This run uses the ASAP7 PDK with modified .lib files. The gates' delay, capacitance and power values were changed, so the results differ from those of the original ASAP7. The other PDK files (.lef, .gds, wire RC) are unchanged.

<file path="config.mk">
export PLATFORM = asap7
export DESIGN_NAME = conv_kernel_mac
export DESIGN_NICKNAME = d
export VERILOG_FILES = /design/src/rtl/conv_kernel_mac_pkg.sv /design/src/rtl/conv_lane_dot.sv /design/src/rtl/conv_kernel_mac.sv
export SDC_FILE = /design/constraint.sdc
export NUM_CORES = 2
export LEC_CHECK = 0
export BUFFER_PORTS_ARGS = -buffer_cell BUFx2_ASAP7_75t_R
export CAP_MARGIN = 10
export CORE_MARGIN = 1
export CORE_UTILIZATION = 30
export CORNER = TC
export CTS_BUF_LIST = BUFx16f_ASAP7_75t_R
export DETAILED_ROUTE_END_ITERATION = 10
export SYNTH_ARGS = -nofsm -noshare
export SYNTH_HDL_FRONTEND = slang
export SYNTH_HIERARCHICAL = 1
export SYNTH_MINIMUM_KEEP_SIZE = 0
export SYNTH_SLANG_ARGS = --single-unit
export TC_NLDM_LIB_FILES = /design/modified/asap7sc7p5t_AO_RVT_TT_nldm_211120.lib /design/modified/asap7sc7p5t_INVBUF_RVT_TT_nldm_220122.lib /design/modified/asap7sc7p5t_OA_RVT_TT_nldm_211120.lib /design/modified/asap7sc7p5t_SIMPLE_RVT_TT_nldm_211120.lib /design/modified/asap7sc7p5t_SEQ_RVT_TT_nldm_220123.lib
</file>
<file path="constraint.sdc">
# times in ps, capacitances in fF
create_clock -name clk -period 1550 [get_ports clk]
set_input_delay 232.5 -clock clk [delete_from_list [all_inputs] [get_ports clk]]
set_output_delay 232.5 -clock clk [all_outputs]
set_load 1 [all_outputs]
</file>
<file path="src/rtl/conv_kernel_mac_pkg.sv">
// conv_kernel_mac_pkg: shared FSM state, width helpers and saturation for the convolution MAC
package conv_pkg;

    typedef enum logic [1:0] {IDLE, ACCUM, FINAL, OUT} state_t;

    function automatic int clog2(input int n);
        int r;
        r = 0;
        while ((1 << r) < n) r++;
        return r;
    endfunction

    function automatic int acc_width(input int bw, input int ks);
        return 2 * bw + clog2(ks) + 1;
    endfunction

    function automatic logic signed [63:0] sat_signed(input logic signed [63:0] v, input int w);
        logic signed [63:0] hi;
        logic signed [63:0] lo;
        hi = (64'sd1 <<< (w - 1)) - 64'sd1;
        lo = -(64'sd1 <<< (w - 1));
        return (v > hi) ? hi : (v < lo) ? lo : v;
    endfunction

endpackage

</file>
<file path="src/rtl/conv_lane_dot.sv">
// conv_lane_dot: LANES signed multipliers summed into one beat's partial dot product
module conv_lane_dot
    import conv_pkg::*;
#(
    parameter int BITWIDTH = 8,
    parameter int LANES    = 5
) (
    input  logic [LANES*BITWIDTH-1:0]                  a,
    input  logic [LANES*BITWIDTH-1:0]                  b,
    output logic signed [2*BITWIDTH+clog2(LANES)-1:0]  dot
);

    localparam int OW = 2 * BITWIDTH + clog2(LANES);

    logic signed [2*BITWIDTH-1:0] prod [LANES];

    for (genvar i = 0; i < LANES; i++) begin : g_mul
        assign prod[i] = $signed(a[i*BITWIDTH +: BITWIDTH]) * $signed(b[i*BITWIDTH +: BITWIDTH]);
    end

    // sum all lane products; width leaves room for the carries of LANES terms
    always_comb begin
        dot = '0;
        for (int i = 0; i < LANES; i++) dot = dot + OW'(prod[i]);
    end

endmodule

</file>
<file path="src/rtl/conv_kernel_mac.sv">
// conv_kernel_mac: time-multiplexed signed convolution MAC with bias, optional ReLU and saturation
module conv_kernel_mac
    import conv_pkg::*;
#(
    parameter int BITWIDTH     = 8,
    parameter int DATACHANNEL  = 3,
    parameter int FILTERHEIGHT = 5,
    parameter int FILTERWIDTH  = 5,
    parameter int LANES        = 5,
    parameter int OUTWIDTH     = 16,
    parameter bit RELU_EN      = 1'b1
) (
    input  logic                                                        clk,
    input  logic                                                        rst_n,
    input  logic                                                        clken,
    input  logic                                                        in_valid,
    output logic                                                        in_ready,
    input  logic [BITWIDTH*DATACHANNEL*FILTERHEIGHT*FILTERWIDTH-1:0]    data,
    input  logic [BITWIDTH*DATACHANNEL*FILTERHEIGHT*FILTERWIDTH-1:0]    weight,
    input  logic signed [BITWIDTH-1:0]                                  bias,
    output logic                                                        out_valid,
    input  logic                                                        out_ready,
    output logic signed [OUTWIDTH-1:0]                                  result,
    output logic                                                        overflow
);

    localparam int KS    = DATACHANNEL * FILTERHEIGHT * FILTERWIDTH;
    localparam int BEATS = KS / LANES;
    localparam int AW    = acc_width(BITWIDTH, KS);
    localparam int LW    = 2 * BITWIDTH + clog2(LANES);
    localparam int CW    = (BEATS > 1) ? clog2(BEATS) : 1;
    localparam int SW    = LANES * BITWIDTH;

    state_t                      state;
    state_t                      state_d;
    logic [CW-1:0]               beat;
    logic signed [AW-1:0]        acc;
    logic [KS*BITWIDTH-1:0]      data_q;
    logic [KS*BITWIDTH-1:0]      weight_q;
    logic signed [BITWIDTH-1:0]  bias_q;
    logic [SW-1:0]               a_sl;
    logic [SW-1:0]               b_sl;
    logic signed [LW-1:0]        dot;
    logic signed [63:0]          sum;
    logic signed [63:0]          relu;
    logic signed [63:0]          sat;

    assign a_sl     = data_q[beat*SW +: SW];
    assign b_sl     = weight_q[beat*SW +: SW];
    assign in_ready = rst_n && state == IDLE;

    conv_lane_dot #(.BITWIDTH(BITWIDTH), .LANES(LANES)) u_dot (
        .a   (a_sl),
        .b   (b_sl),
        .dot (dot)
    );

    // final value: bias added, optional ReLU, then clamp to the output range
    always_comb begin
        sum  = 64'(acc) + 64'(bias_q);
        relu = (RELU_EN && sum < 0) ? 64'sd0 : sum;
        sat  = sat_signed(relu, OUTWIDTH);
    end

    // next state: accept in IDLE, step through beats, finalize once, hold until consumed
    always_comb begin
        state_d = state;
        unique case (state)
            IDLE:  state_d = in_valid ? ACCUM : IDLE;
            ACCUM: state_d = (beat == CW'(BEATS - 1)) ? FINAL : ACCUM;
            FINAL: state_d = OUT;
            OUT:   state_d = out_ready ? IDLE : OUT;
        endcase
    end

    // state, operand capture, accumulation and output registers; clken freezes everything
    always_ff @(posedge clk) begin
        if (!rst_n) begin
            state     <= IDLE;
            beat      <= '0;
            acc       <= '0;
            result    <= '0;
            out_valid <= 1'b0;
            overflow  <= 1'b0;
        end else if (clken) begin
            state <= state_d;
            unique case (state)
                IDLE: if (in_valid) begin
                    data_q   <= data;
                    weight_q <= weight;
                    bias_q   <= bias;
                    acc      <= '0;
                    beat     <= '0;
                end
                ACCUM: begin
                    acc  <= acc + AW'(dot);
                    beat <= beat + 1'b1;
                end
                FINAL: begin
                    result    <= sat[OUTWIDTH-1:0];
                    overflow  <= sat != relu;
                    out_valid <= 1'b1;
                end
                OUT: if (out_ready) out_valid <= 1'b0;
            endcase
        end
    end

endmodule

</file>
<file path="asap7_excerpts/config.mk">
# Excerpt of asap7/config.mk
# A value set with ?= is a default, which the design's own settings replace.
export DONT_USE_CELLS          = *x1p*_ASAP7* *xp*_ASAP7*
export DONT_USE_CELLS          += SDF* ICG*
export IO_PLACER_H             ?= M4
export IO_PLACER_V             ?= M5
export PLACE_DENSITY ?= 0.60
export MIN_ROUTING_LAYER       ?= M2
export MIN_CLK_ROUTING_LAYER   ?= M4
export MAX_ROUTING_LAYER       ?= M7
</file>
<file path="asap7_excerpts/tech.lef">
# Excerpt of asap7/lef/asap7_tech_1x_201209.lef
LAYER M1
  TYPE ROUTING ;
  DIRECTION VERTICAL ;
  PITCH 0.036 ;
  WIDTH 0.018 ;
END M1
LAYER M2
  TYPE ROUTING ;
  DIRECTION HORIZONTAL ;
  WIDTH 0.018 ;
  PITCH 0.045 0.036 ;
END M2
LAYER M3
  TYPE ROUTING ;
  DIRECTION VERTICAL ;
  PITCH 0.036 ;
  WIDTH 0.018 ;
END M3
LAYER M4
  TYPE ROUTING ;
  DIRECTION HORIZONTAL ;
  PITCH 0.048 ;
  WIDTH 0.024 ;
END M4
LAYER M5
  TYPE ROUTING ;
  DIRECTION VERTICAL ;
  PITCH 0.048 ;
  WIDTH 0.024 ;
END M5
LAYER M6
  TYPE ROUTING ;
  DIRECTION HORIZONTAL ;
  PITCH 0.064 ;
  WIDTH 0.032 ;
END M6
LAYER M7
  TYPE ROUTING ;
  DIRECTION VERTICAL ;
  PITCH 0.064 ;
  WIDTH 0.032 ;
  TYPE ROUTING ;
  DIRECTION VERTICAL ;
END M7
# Excerpt of asap7/lef/asap7sc7p5t_28_R_1x_220121a.lef
SITE asap7sc7p5t
  CLASS CORE ;
  SIZE 0.054 BY 0.270 ;
END asap7sc7p5t
</file>
<file path="asap7_excerpts/setRC.tcl">
# Excerpt of asap7/setRC.tcl
# kohm/um and fF/um, for estimates until the routed wires are extracted.
set_layer_rc -layer M2 -resistance 4.62311E-02 -capacitance 1.84542E-01
set_layer_rc -layer M3 -resistance 3.63251E-02 -capacitance 1.53955E-01
set_layer_rc -layer M4 -resistance 2.03083E-02 -capacitance 1.89434E-01
set_layer_rc -layer M5 -resistance 1.93005E-02 -capacitance 1.71593E-01
set_layer_rc -layer M6 -resistance 1.18619E-02 -capacitance 1.76146E-01
set_layer_rc -layer M7 -resistance 1.25311E-02 -capacitance 1.47030E-01
set_wire_rc -signal -resistance 3.23151E-02 -capacitance 1.73323E-01
set_wire_rc -clock -resistance 5.13971E-02 -capacitance 1.44549E-01
</file>
<file path="asap7_excerpts/modified/cells.lib">
/* modified .lib (not the original values) */
/* Excerpt of the modified library that the flow read. It holds, for a selection of cell families,
   the type with the most total area after synthesis. Some cells of the worst setup path after
   synthesis are included. Some of that path's arcs have their delay table, with only the index
   points near the path's slews and loads. Where several tables fit an arc's edges, the slowest sets
   its delay; tables that set no delay on this path are left out. The other tables are samples, cut
   to their first index points. All files have the units and conditions of the first. Other cells,
   attributes and tables are omitted. */
/* /design/modified/asap7sc7p5t_AO_RVT_TT_nldm_211120.lib (modified) */
library (asap7sc7p5t_AO_RVT_TT_nldm_211120) {
  delay_model : table_lookup;
  capacitive_load_unit (1,ff);
  leakage_power_unit : "1pW";
  time_unit : "1ps";
  voltage_unit : "1V";
  input_threshold_pct_fall : 50;
  input_threshold_pct_rise : 50;
  nom_voltage : 0.7;
  output_threshold_pct_fall : 50;
  output_threshold_pct_rise : 50;
  slew_lower_threshold_pct_fall : 10;
  slew_lower_threshold_pct_rise : 10;
  slew_upper_threshold_pct_fall : 90;
  slew_upper_threshold_pct_rise : 90;
  lu_table_template (delay_template_7x7_x1) {
    variable_1 : input_net_transition;
    variable_2 : total_output_net_capacitance;
  }
  power_lut_template (power_template_7x7_x1) {
    variable_1 : input_transition_time;
    variable_2 : total_output_net_capacitance;
  }
  cell (AO21x1_ASAP7_75t_R) {
    area : 0.08748;
    leakage_power () {
      value : 90.9998;
    }
    pin (Y) {
      direction : output;
      function : "(A1 * A2) + (B)";
      internal_power () {
        related_pin : "B";
        when : "(!A1 * !A2)";
        rise_power (power_template_7x7_x1) {
          index_1 ("5, 10, 20");
          index_2 ("0.72, 1.44");
          values ( \
            "0.142512, 0.148228", \
            "0.136646, 0.142039", \
            "0.130899, 0.135444" \
          );
        }
      }
    }
    pin (A1) {
      direction : input;
      capacitance : 0.544905;
      rise_capacitance : 0.544905;
      fall_capacitance : 0.536529;
    }
    pin (A2) {
      direction : input;
      capacitance : 0.55862;
      rise_capacitance : 0.55862;
      fall_capacitance : 0.558218;
    }
    pin (B) {
      direction : input;
      capacitance : 0.559322;
      rise_capacitance : 0.55322;
      fall_capacitance : 0.559322;
    }
  }
  cell (AO32x1_ASAP7_75t_R) {
    area : 0.11664;
    pin (Y) {
      direction : output;
      function : "(A1 * A2 * A3) + (B1 * B2)";
      timing () {
        related_pin : "A3";
        timing_sense : positive_unate;
        timing_type : combinational;
        when : "(A1 * A2 * B1 * !B2)";
        cell_fall (delay_template_7x7_x1) {
          index_1 ("5, 10");
          index_2 ("0.72, 1.44");
          values ( \
            "19.9979, 22.3099", \
            "20.9403, 23.244" \
          );
        }
      }
    }
    pin (A1) {
      direction : input;
      capacitance : 0.492351;
      rise_capacitance : 0.488541;
      fall_capacitance : 0.492351;
    }
    pin (A2) {
      direction : input;
      capacitance : 0.408535;
      rise_capacitance : 0.408535;
      fall_capacitance : 0.404918;
    }
    pin (A3) {
      direction : input;
      capacitance : 0.45602;
      rise_capacitance : 0.45602;
      fall_capacitance : 0.45183;
    }
    pin (B1) {
      direction : input;
      capacitance : 0.43419;
      rise_capacitance : 0.43419;
      fall_capacitance : 0.434176;
    }
    pin (B2) {
      direction : input;
      capacitance : 0.39311;
      rise_capacitance : 0.39311;
      fall_capacitance : 0.387565;
    }
  }
}
/* /design/modified/asap7sc7p5t_INVBUF_RVT_TT_nldm_220122.lib (modified) */
library (asap7sc7p5t_INVBUF_RVT_TT_nldm_211120) {
  lu_table_template (delay_template_7x7_x1) {
    variable_1 : input_net_transition;
    variable_2 : total_output_net_capacitance;
  }
  cell (BUFx2_ASAP7_75t_R) {
    area : 0.0729;
    leakage_power () {
      value : 77.7628;
    }
    pin (Y) {
      direction : output;
      function : "A";
      timing () {
        related_pin : "A";
        timing_sense : positive_unate;
        timing_type : combinational;
        cell_fall (delay_template_7x7_x1) {
          index_1 ("5, 10, 20");
          index_2 ("2.88, 5.76");
          values ( \
            "19.1508, 23.8346", \
            "20.67, 25.3544", \
            "23.869, 28.4938" \
          );
        }
      }
    }
    pin (A) {
      direction : input;
      capacitance : 0.486194;
      rise_capacitance : 0.486194;
      fall_capacitance : 0.486149;
    }
  }
  cell (INVx1_ASAP7_75t_R) {
    area : 0.04374;
    leakage_power () {
      value : 20.9751;
    }
    pin (Y) {
      direction : output;
      function : "!A";
      timing () {
        related_pin : "A";
        timing_sense : negative_unate;
        timing_type : combinational;
        cell_rise (delay_template_7x7_x1) {
          index_1 ("5, 10, 20");
          index_2 ("0.72, 1.44");
          values ( \
            "4.55872, 6.49523", \
            "5.74158, 7.66649", \
            "7.65151, 10.0773" \
          );
        }
      }
    }
    pin (A) {
      direction : input;
      capacitance : 0.495942;
      rise_capacitance : 0.495942;
      fall_capacitance : 0.495718;
    }
  }
}
/* /design/modified/asap7sc7p5t_OA_RVT_TT_nldm_211120.lib (modified) */
library (asap7sc7p5t_OA_RVT_TT_nldm_211120) {
  lu_table_template (delay_template_7x7_x1) {
    variable_1 : input_net_transition;
    variable_2 : total_output_net_capacitance;
  }
  cell (OA211x2_ASAP7_75t_R) {
    area : 0.11664;
    leakage_power () {
      value : 104.574;
    }
    pin (Y) {
      direction : output;
      function : "(A1 * B * C) + (A2 * B * C)";
      timing () {
        related_pin : "A2";
        timing_sense : positive_unate;
        timing_type : combinational;
        cell_rise (delay_template_7x7_x1) {
          index_1 ("10, 20, 40, 80");
          index_2 ("1.44, 2.88, 5.76");
          values ( \
            "21.8243, 25.1759, 30.7628", \
            "24.2924, 27.6692, 33.2501", \
            "28.8426, 32.1742, 37.7691", \
            "35.1325, 38.5738, 44.2556" \
          );
        }
      }
    }
    pin (A1) {
      direction : input;
      capacitance : 0.517378;
      rise_capacitance : 0.51211;
      fall_capacitance : 0.517378;
    }
    pin (A2) {
      direction : input;
      capacitance : 0.547922;
      rise_capacitance : 0.54765;
      fall_capacitance : 0.547922;
    }
    pin (B) {
      direction : input;
      capacitance : 0.417441;
      rise_capacitance : 0.417441;
      fall_capacitance : 0.410802;
    }
    pin (C) {
      direction : input;
      capacitance : 0.428721;
      rise_capacitance : 0.428721;
      fall_capacitance : 0.419607;
    }
  }
}
/* /design/modified/asap7sc7p5t_SIMPLE_RVT_TT_nldm_211120.lib (modified) */
library (asap7sc7p5t_SIMPLE_RVT_TT_nldm_211120) {
  lu_table_template (delay_template_7x7_x1) {
    variable_1 : input_net_transition;
    variable_2 : total_output_net_capacitance;
  }
  power_lut_template (power_template_7x7_x1) {
    variable_1 : input_transition_time;
    variable_2 : total_output_net_capacitance;
  }
  cell (AND2x2_ASAP7_75t_R) {
    area : 0.08748;
    leakage_power () {
      value : 91.3695;
    }
    pin (Y) {
      direction : output;
      function : "(A * B)";
    }
    pin (A) {
      direction : input;
      capacitance : 0.376994;
      rise_capacitance : 0.376994;
      fall_capacitance : 0.36668;
    }
    pin (B) {
      direction : input;
      capacitance : 0.410531;
      rise_capacitance : 0.410299;
      fall_capacitance : 0.410531;
    }
  }
  cell (AND3x2_ASAP7_75t_R) {
    area : 0.10206;
    pin (Y) {
      direction : output;
      function : "(A * B * C)";
      timing () {
        related_pin : "B";
        timing_sense : positive_unate;
        timing_type : combinational;
        cell_fall (delay_template_7x7_x1) {
          index_1 ("10, 20");
          index_2 ("1.44, 2.88, 5.76");
          values ( \
            "20.3548, 23.4092, 28.9344", \
            "24.2248, 27.3705, 32.9076" \
          );
        }
      }
    }
    pin (A) {
      direction : input;
      capacitance : 0.460557;
      rise_capacitance : 0.459549;
      fall_capacitance : 0.460557;
    }
    pin (B) {
      direction : input;
      capacitance : 0.429628;
      rise_capacitance : 0.429628;
      fall_capacitance : 0.420708;
    }
    pin (C) {
      direction : input;
      capacitance : 0.455609;
      rise_capacitance : 0.455609;
      fall_capacitance : 0.446055;
    }
  }
  cell (FAx1_ASAP7_75t_R) {
    area : 0.20412;
    leakage_power () {
      value : 82.7537;
    }
    pin (CON) {
      direction : output;
      function : "(!A * !B) + (!A * !CI) + (!B * !CI)";
      timing () {
        related_pin : "A";
        timing_sense : negative_unate;
        timing_type : combinational;
        cell_rise (delay_template_7x7_x1) {
          index_1 ("5, 10, 20");
          index_2 ("0.72, 1.44, 2.88");
          values ( \
            "16.7092, 21.6108, 31.3603", \
            "18.101, 23.0494, 32.787", \
            "20.5915, 25.5337, 35.3101" \
          );
        }
      }
    }
    pin (SN) {
      direction : output;
      function : "(A * B * !CI) + (A * !B * CI) + (!A * B * CI) + (!A * !B * !CI)";
    }
    pin (A) {
      direction : input;
      capacitance : 1.91831;
      rise_capacitance : 1.91445;
      fall_capacitance : 1.91831;
    }
    pin (B) {
      direction : input;
      capacitance : 2.09655;
      rise_capacitance : 2.09565;
      fall_capacitance : 2.09655;
    }
    pin (CI) {
      direction : input;
      capacitance : 1.56918;
      rise_capacitance : 1.56692;
      fall_capacitance : 1.56918;
    }
  }
  cell (NAND2x1_ASAP7_75t_R) {
    area : 0.08748;
    leakage_power () {
      value : 58.3907;
    }
    pin (Y) {
      direction : output;
      function : "(!A) + (!B)";
      timing () {
        related_pin : "A";
        timing_sense : negative_unate;
        timing_type : combinational;
        cell_fall (delay_template_7x7_x1) {
          index_1 ("20, 40");
          index_2 ("0.72, 1.44");
          values ( \
            "6.48839, 8.01595", \
            "8.06566, 9.94855" \
          );
        }
      }
    }
    pin (A) {
      direction : input;
      capacitance : 0.871361;
      rise_capacitance : 0.871361;
      fall_capacitance : 0.839494;
    }
    pin (B) {
      direction : input;
      capacitance : 0.871491;
      rise_capacitance : 0.870182;
      fall_capacitance : 0.871491;
    }
  }
  cell (NOR2x1_ASAP7_75t_R) {
    area : 0.08748;
    leakage_power () {
      value : 56.6233;
    }
    pin (Y) {
      direction : output;
      function : "(!A * !B)";
      timing () {
        related_pin : "A";
        timing_sense : negative_unate;
        timing_type : combinational;
        cell_rise (delay_template_7x7_x1) {
          index_1 ("5, 10, 20");
          index_2 ("0.72, 1.44, 2.88");
          values ( \
            "7.88173, 10.2644, 14.9582", \
            "9.15863, 11.5601, 16.2783", \
            "11.186, 13.8582, 18.6017" \
          );
        }
      }
      internal_power () {
        related_pin : "B";
        rise_power (power_template_7x7_x1) {
          index_1 ("5, 10");
          index_2 ("0.72, 1.44, 2.88");
          values ( \
            "0.28054, 0.286038, 0.289988", \
            "0.271645, 0.280105, 0.282452" \
          );
        }
      }
    }
    pin (A) {
      direction : input;
      capacitance : 0.801088;
      rise_capacitance : 0.770994;
      fall_capacitance : 0.801088;
    }
    pin (B) {
      direction : input;
      capacitance : 0.813744;
      rise_capacitance : 0.813744;
      fall_capacitance : 0.811768;
    }
  }
  cell (OR3x1_ASAP7_75t_R) {
    area : 0.08748;
    leakage_power () {
      value : 44.4539;
    }
    pin (Y) {
      direction : output;
      function : "(A) + (B) + (C)";
    }
    pin (A) {
      direction : input;
      capacitance : 0.573764;
      rise_capacitance : 0.573764;
      fall_capacitance : 0.57173;
    }
    pin (B) {
      direction : input;
      capacitance : 0.53647;
      rise_capacitance : 0.525491;
      fall_capacitance : 0.53647;
    }
    pin (C) {
      direction : input;
      capacitance : 0.536748;
      rise_capacitance : 0.524744;
      fall_capacitance : 0.536748;
    }
  }
  cell (OR5x1_ASAP7_75t_R) {
    area : 0.11664;
    pin (Y) {
      direction : output;
      function : "(A) + (B) + (C) + (D) + (E)";
      timing () {
        related_pin : "D";
        timing_sense : positive_unate;
        timing_type : combinational;
        cell_fall (delay_template_7x7_x1) {
          index_1 ("5, 10");
          index_2 ("0.72, 1.44");
          values ( \
            "36.1995, 39.8613", \
            "37.119, 40.7994" \
          );
        }
      }
    }
    pin (A) {
      direction : input;
      capacitance : 0.501161;
      rise_capacitance : 0.501161;
      fall_capacitance : 0.499838;
    }
    pin (B) {
      direction : input;
      capacitance : 0.455577;
      rise_capacitance : 0.444411;
      fall_capacitance : 0.455577;
    }
    pin (C) {
      direction : input;
      capacitance : 0.453966;
      rise_capacitance : 0.44248;
      fall_capacitance : 0.453966;
    }
    pin (D) {
      direction : input;
      capacitance : 0.454577;
      rise_capacitance : 0.44333;
      fall_capacitance : 0.454577;
    }
    pin (E) {
      direction : input;
      capacitance : 0.490766;
      rise_capacitance : 0.478704;
      fall_capacitance : 0.490766;
    }
  }
  cell (TIELOx1_ASAP7_75t_R) {
    area : 0.04374;
    leakage_power () {
      value : 0.877463;
    }
    pin (L) {
      direction : output;
      function : "0";
    }
  }
  cell (XNOR2x2_ASAP7_75t_R) {
    area : 0.16038;
    leakage_power () {
      value : 134.826;
    }
    pin (Y) {
      direction : output;
      function : "(A * B) + (!A * !B)";
      timing () {
        related_pin : "B";
        timing_sense : negative_unate;
        timing_type : combinational;
        when : "!A";
        cell_fall (delay_template_7x7_x1) {
          index_1 ("5, 10, 20");
          index_2 ("1.44, 2.88, 5.76");
          values ( \
            "30.3753, 33.6276, 38.9153", \
            "31.6957, 34.9179, 40.2104", \
            "34.032, 37.2759, 42.5613" \
          );
        }
      }
    }
    pin (A) {
      direction : input;
      capacitance : 0.992108;
      rise_capacitance : 0.987761;
      fall_capacitance : 0.992108;
    }
    pin (B) {
      direction : input;
      capacitance : 0.959155;
      rise_capacitance : 0.959155;
      fall_capacitance : 0.852485;
    }
  }
}
/* /design/modified/asap7sc7p5t_SEQ_RVT_TT_nldm_220123.lib (modified) */
library (asap7sc7p5t_SEQ_RVT_TT_nldm_220123) {
  lu_table_template (delay_template_7x7) {
    variable_1 : input_net_transition;
    variable_2 : total_output_net_capacitance;
  }
  power_lut_template (passive_power_template_7x1) {
    variable_1 : input_transition_time;
  }
  cell (DFFHQNx1_ASAP7_75t_R) {
    area : 0.2916;
    leakage_power () {
      value : 163.113;
    }
    pin (QN) {
      direction : output;
      function : "IQN";
      timing () {
        related_pin : "CLK";
        timing_sense : non_unate;
        timing_type : rising_edge;
        cell_rise (delay_template_7x7) {
          index_1 ("5, 10");
          index_2 ("0.72, 1.44, 2.88");
          values ( \
            "31.4134, 34.6782, 39.9956", \
            "32.5696, 35.8381, 41.1566" \
          );
        }
      }
    }
    pin (CLK) {
      direction : input;
      capacitance : 0.446252;
      rise_capacitance : 0.445999;
      fall_capacitance : 0.446252;
      internal_power () {
        when : "(!D * !QN)";
        fall_power (passive_power_template_7x1) {
          index_1 ("5, 10, 20");
          values ( \
            "0.504977, 0.501956, 0.496765" \
          );
        }
      }
    }
    pin (D) {
      direction : input;
      capacitance : 0.525293;
      rise_capacitance : 0.525293;
      fall_capacitance : 0.522364;
    }
    ff (IQN,IQNN) {
      clocked_on : "CLK";
      next_state : "!D";
    }
  }
}
</file>
# results with the modified .lib
# After elaboration in Yosys (flattened, before gate mapping)
# Cells that the tools add are included.
# Widths: inputs -> output; s select.
# classes
n_lt_le_gt_ge	3
reduce_logical	8
shift	2
mux	13
multipliers	6
add_sub_neg	7
n_eq_ne	7
# op_table
operator	n
$shiftx 600x11->40	2
$mux 64	3
$mul 8x8->16	5
$gt 64x16->1 const B	1
$lt 64x16->1 const B	1
$ne 64x64->1	1
$pmux 24 s2	1
$add 19x16->19	2
$add 24x8->25	1
$lt 25x1->1 const B	1
$add 24x19->24	1
$mux 24	1
$add 17x16->18	1
$add 16x16->17	1
$pmux 2 s4	1
$pmux 4 s2	1
$mul 4x3->7 const B	1
$reduce_and 3->1	2
$add 4x1->4 const B	1
$eq 2x2->1 const B	2
$eq 4x4->1 const B	1
$mux 2	2
$mux 4	1
$ne 2x2->1 const B	2
8 further kinds	10
# word_totals
regBits	1256
out_inout_bits	19

# Logic depth before layout (Yosys ltp)
# depth
ltp_word	9
mapped_depth	47

# Cells and area by module
# Netlist, hierarchy kept.
# by_module_without_submodules
mod	cells_each	seq_area_each_um2	instances	area_each_um2
conv_kernel_mac	6870	365.958	1	861.372
conv_lane_dot	1903	0.000	1	199.892

# Worst setup path before layout
# No wires, ideal clock.
# synth_timing
kind	register -> register
startpoint	register beat[0]
endpoint	register acc[22]
arrival_ps	1139.9
required_ps	1539.1
synth_period_minus_slack_ps	1150.8
path_buffers	5
setup_ps	10.9
stages_incl_launch_ff	42
path_slack_ps	399.2
path_cell_list	DFFHQNx1 BUFx2 BUFx2 BUFx2 NAND2x1 OA211x2 OR3x1 AO32x1 BUFx2 BUFx2 AND2x2 XNOR2x2 XNOR2x2 FAx1 INVx1 FAx1 INVx1 FAx1 [6 not listed] XOR2x2 FAx1 OR3x1 OA221x2 AO221x1 AO21x2 AND3x2 OR5x1 AO22x2 AO21x1 XNOR2x2 XNOR2x2 AND2x2 AND3x1 AOI21x1 AND3x1 OA211x2 OA31x2
# synth_via
elab_chain_len	9
# synth_lines
item	line_no	source
start, declared	conv_kernel_mac.sv:36	logic [CW-1:0] beat;
start signal, assigned	conv_kernel_mac.sv:97	beat <= beat + 1'b1;
$mul 4x3->7	conv_kernel_mac.sv:49	assign b_sl = weight_q[beat*SW +: SW];
$shiftx 600x11->40	conv_kernel_mac.sv:49	
via b_sl[2]	conv_kernel_mac.sv:42	logic [SW-1:0] b_sl;
$mul 8x8->16	conv_lane_dot.sv:18	assign prod[i] = $signed(a[i*BITWIDTH +: BITWIDTH]) * $signed(b[i*BITWIDTH +: BITWIDTH]);
$add 16x16->17	conv_lane_dot.sv:24	for (int i = 0; i < LANES; i++) dot = dot + OW'(prod[i]);
$add 17x16->18	conv_lane_dot.sv:24	
$add 19x16->19 (2 in series)	conv_lane_dot.sv:24	
via dot[16]	conv_kernel_mac.sv:43	logic signed [LW-1:0] dot;
$add 24x19->24	conv_kernel_mac.sv:96	acc <= acc + AW'(dot);
$pmux 24 s2	conv_kernel_mac.sv:87	unique case (state)
end signal, assigned	conv_kernel_mac.sv:96	
end, declared	conv_kernel_mac.sv:37	logic signed [AW-1:0] acc;
# The timed path passes the listed nets, and every way through them passes these cells.
# A chain may end at the register's enable or synchronous reset.

# Final worst setup path
# layout_timing
startpoint	register beat[0]
endpoint	register acc[22]
# layout_via
elab_chain_len	9
# layout_lines
item	line_no	source
$mul 4x3->7	conv_kernel_mac.sv:48	assign a_sl = data_q[beat*SW +: SW];
$shiftx 600x11->40	conv_kernel_mac.sv:48	
via a_sl[8]	conv_kernel_mac.sv:41	logic [SW-1:0] a_sl;
$mul 8x8->16	conv_lane_dot.sv:18	
$add 16x16->17	conv_lane_dot.sv:24	
$add 17x16->18	conv_lane_dot.sv:24	
$add 19x16->19 (2 in series)	conv_lane_dot.sv:24	
via dot[16]	conv_kernel_mac.sv:43	
$add 24x19->24	conv_kernel_mac.sv:96	
$pmux 24 s2	conv_kernel_mac.sv:87	
# The timed path passes the listed nets, and every way through them passes these cells.

# The excerpt's cells in the synthesized netlist
# synth_cell_usage
lib_cell	n	area_um2
DFFHQNx1	1255	365.958
AO21x1	1574	137.694
NOR2x1	1287	112.587
FAx1	350	71.442
AND2x2	554	48.464
BUFx2	633	46.146
INVx1	1021	44.659
NAND2x1	510	44.615
OA211x2	281	32.776
XNOR2x2	192	30.793
AO32x1	142	16.563
OR3x1	143	12.510
OR5x1	16	1.866
AND3x2	1	0.102
TIELOx1	1	0.044
other types (36)	813	95.047
total	8773	1061.264

# Cell delays on the worst setup path before layout
# No wires, ideal clock.
# synth_path_start
kind	register -> register
launch_clock_arrival_ps	0.0
# synth_arcs
lib_cell	pins	edges	input_transition_ps	fanout	output_load_fF	arc_delay_ps
DFFHQNx1	CLK to QN	rise to rise	0.0	4	1.95	35.4
BUFx2	A to Y	rise to rise	19.6	10	4.86	26.3
BUFx2	A to Y	rise to rise	22.4	10	6.02	29.1
BUFx2	A to Y	rise to rise	26.8	10	8.71	35.0
NAND2x1	A to Y	rise to fall	37.2	1	0.41	7.1
OA211x2	B to Y	fall to fall	6.0	1	0.54	26.7
OR3x1	B to Y	fall to fall	10.1	1	0.45	22.1
AO32x1	A3 to Y	fall to fall	8.3	1	0.49	19.9
BUFx2	A to Y	fall to fall	7.0	8	5.18	23.5
BUFx2	A to Y	fall to fall	19.4	10	5.29	27.5
AND2x2	A to Y	fall to fall	19.8	2	2.18	29.1
XNOR2x2	A to Y	fall to rise	13.4	1	0.96	26.7
[19 not listed]	-	-	-	-	-	-
AND3x2	B to Y	fall to fall	12.1	2	1.45	21.2
OR5x1	D to Y	fall to fall	9.8	1	0.53	36.1
AO22x2	B1 to Y	fall to fall	12.6	3	1.50	19.1
AO21x1	B to Y	fall to fall	7.9	1	0.99	15.2
XNOR2x2	A to Y	fall to rise	7.8	4	2.48	28.6
XNOR2x2	B to Y	rise to fall	15.1	5	2.53	35.3
AND2x2	A to Y	fall to fall	14.0	2	1.30	24.7
AND3x1	A to Y	fall to fall	10.4	1	0.94	17.9
AOI21x1	A2 to Y	fall to rise	10.6	9	5.56	20.6
AND3x1	A to Y	rise to rise	36.3	2	1.53	37.0
OA211x2	A2 to Y	rise to rise	21.8	1	0.92	23.5
OA31x2	A2 to Y	rise to rise	9.9	1	0.53	20.1
# synth_capture
arrival_ps	1139.9
required_ps	1539.1
path_slack_ps	399.2

# results with the modified .lib
==> flow_summary_export.csv <==
group,metric,value,unit
outcome,outcome,"finished, violations left",
outcome,violations,"slew limit",
grt,grt_max_degree,143,
final_layout,mostFrequentLayoutCell,"AO21x1",
final_layout,area_growth,10.0,%
drt,num_vias,81000,
place,io_buffers,1230,
cts,postCtsSetupRepairBufs,0,
yosys,ys_ff_latch,1255,
setup_path,crit_end,"acc[22]$_SDFFE_PN0P_",
cts,clock-sinks,1255,
yosys,seq_area_frac_synth,34.5,%
timing,fin_crit,1393,ps
setup_path,r2r_start,"beat[0]$_SDFFE_PN0P_",
setup_path,path_common_cell,"FAx1",
setup_path,crit_cells,39,
yosys,syn_nets,10300,
final_layout,post-route-cell-area,0.00117,mm2
place,hpwl,31.2,mm
setup_path,worst_ep_arrival_time,1477,ps
drt,initialDrtViolationCount,2206,
min_path,hold_path.class,"reg -> reg",
floorplan,ios,1232,
cts,cts-hold-fix-buffers,0,
cts,h-tree-depth,3,
floorplan,fp.dieH,61.5,um
floorplan,die_area,0.00378,mm2
timing,grt_setup_unrepaired,"no",
yosys,async_flop_share,0,%
cts,clk_pin_slew_worst_paths,14,ps
setup_path,crit_path_start_kind,"register",
drt,drt_pass1_iterations,5,
drt,via_per_inst,7.90,
timing,setup-tns-final,0,ps
final_layout,antenna-diode-count,0,
yosys,synth_top_area_cell,"DFFHQNx1",
setup_path,rrSetupSlack,157,ps
floorplan,dieWidth,61.5,um
setup_path,rr_endpoint,"acc[22]$_SDFFE_PN0P_",
yosys,syn_inst,8773,
setup_path,end_kind,"register",
grt,grt_pass1_vias,71500,
timing,drv_slew,49,
yosys,ys_top_cells_by_area,"DFFHQNx1, AO21x1, NOR2x1",
final_layout,most-common-layout-cells,"AO21x1, NOR2x1, DFFHQNx1, BUFx2, INVx1",
floorplan,row_count,219,
setup_path,crit_path_start,"beat[0]$_SDFFE_PN0P_",
place,post-place-ws,193,ps
grt,grt_pass1_wl,51.2,mm
grt,overflow,0,
drt,routedWlPerCell,3.74,um
final_layout,nets,11100,
cts,cts_tree,"done",
cts,clock_tree.root_cell,"BUFx16f",
drt,antenna_left,0,
setup_path,worstPathMaxFanout,96,
yosys,ys_warn_count,33,
timing,fmax,0.718,GHz
yosys,synth.avg_cell_area,0.121,um2
setup_path,slowest_delay,108,ps
yosys,synth_top_cell_area_share,34.5,%
yosys,synth_area,0.00106,mm2
setup_path,required,1634,ps
cts,cts_resized,0,
place,place_congestion,0.637,
setup_path,crit_type,"reg -> reg",
setup_path,critPathTopFamily,"adder cells",
timing,relSlewSlack,-5.36,%
yosys,yosys_most_used_dff,"DFFHQNx1",
timing,hold_viol_final,0,
floorplan,start_util,30.2,%
cts,cts_buffers,83,
run,cap_violations,0,
setup_path,r2r_cells,39,
setup_path,crit_buf_inv,7,
timing,setup_viol,0,
setup_path,slowest_stage,"FAx1",
cts,clk_latency,101,ps
final_layout,drive_gt1_share,30.3,%
yosys,yosysUniqueCellTypes,51,
cts,cts_buffer_depth,4,
timing,tightest_slew,337,ps
timing,period_share,89.9,%
drt,finalWirelength,38.4,mm
grt,track_usage,11.7,%
place,dpl_cell_area,0.00113,mm2
timing,skew,13.5,ps
timing,setup_slack,157,ps
floorplan,core-area,0.00351,mm2
drt,drc,0,
==> metal layers <==
layer	wire, um	GRT usage (%)
M7	0	0
M6	6	0
M5	2400	4.28
M4	5210	5.37
M3	16800	21.7
M2	13900	26.1
==> sequential cells by signal, summed over array words and instances (netlist names) <==
name / count
acc: 24
beat: 4
bias_q: 8
data_q: 600
out_valid: 1
overflow: 1
result: 15
state: 2
weight_q: 600
==> how the worst min path moves through the flow <==
stage	end	cells past startpoint	from
final	out_valid$_SDFFE_PN0P_	2	out_valid$_SDFFE_PN0P_
after floorplan	out_valid$_SDFFE_PN0P_	2	out_valid$_SDFFE_PN0P_
after CTS	out_valid$_SDFFE_PN0P_	2	out_valid$_SDFFE_PN0P_
after global placement	out_valid$_SDFFE_PN0P_	2	out_valid$_SDFFE_PN0P_
after detailed placement	out_valid$_SDFFE_PN0P_	2	out_valid$_SDFFE_PN0P_
after global routing	out_valid$_SDFFE_PN0P_	2	out_valid$_SDFFE_PN0P_
==> kinds of logic after synthesis <==
logic type               count (synthesis)  share of synthesized area [%]
other                                    1                        0.00412
XOR/XNOR                               280                           4.25
adder cells (fa/ha/maj)                390                           7.23
buffers and inverters                 1670                           8.73
flip-flops                            1255                           34.5
AND/OR/NAND/NOR                       2704                           22.5
AO/OA/AOI/OAI                         2473                           22.8
==> cells in the mapped netlist (8+ instances only) <==
cell,instances
AND2x2,554
AND3x1,97
AND4x1,26
AO21x1,1574
AO221x1,12
AO22x1,15
AO32x1,142
AOI211x1,10
AOI21x1,27
BUFx2,633
BUFx3,8
DFFHQNx1,1255
FAx1,350
INVx1,1021
MAJx2,40
NAND2x1,510
NOR2x1,1287
NOR3x1,9
OA211x2,281
OA21x2,244
OAI21x1,130
OAI22x1,11
OR2x2,37
OR3x1,143
OR4x1,13
OR5x1,16
XNOR2x1,11
XNOR2x2,192
XOR2x2,76
==> through the flow <==
stage	cells	util (%)	hold WS, ps
finish	10200	33.2	42.6
global route	10200	33.2	44.0
CTS	10200	33.2	42.2
detailed placement	10100	32.2	42.1
global placement	10100	32.2	41.6
floorplan	8773	-	40.1
==> worst reg2reg max path, delay by kind of cell (launching register included) <==
kind	cells	stage delay, ps
AND/OR/NAND/NOR	8	376
flip-flops	1	72
adder cells (fa/ha/maj)	8	331
buffers and inverters	7	155
AO/OA/AOI/OAI	12	283
XOR/XNOR	4	168
==> final cells by class <==
type,count,area (um2)
tie cells,1,0.0437
inverters,1021,44.8
multi-input cells,5847,603
clock buffers,84,26.9
flip-flops and latches,1255,366
clock inverters,63,8.46
well taps,659,19.2
fillers,16400,2340
repair buffers,1316,99.5
Power is left out: the tool's default activity adds up to more than one toggle a clock period on the data nets, which glitch-free logic cannot reach.
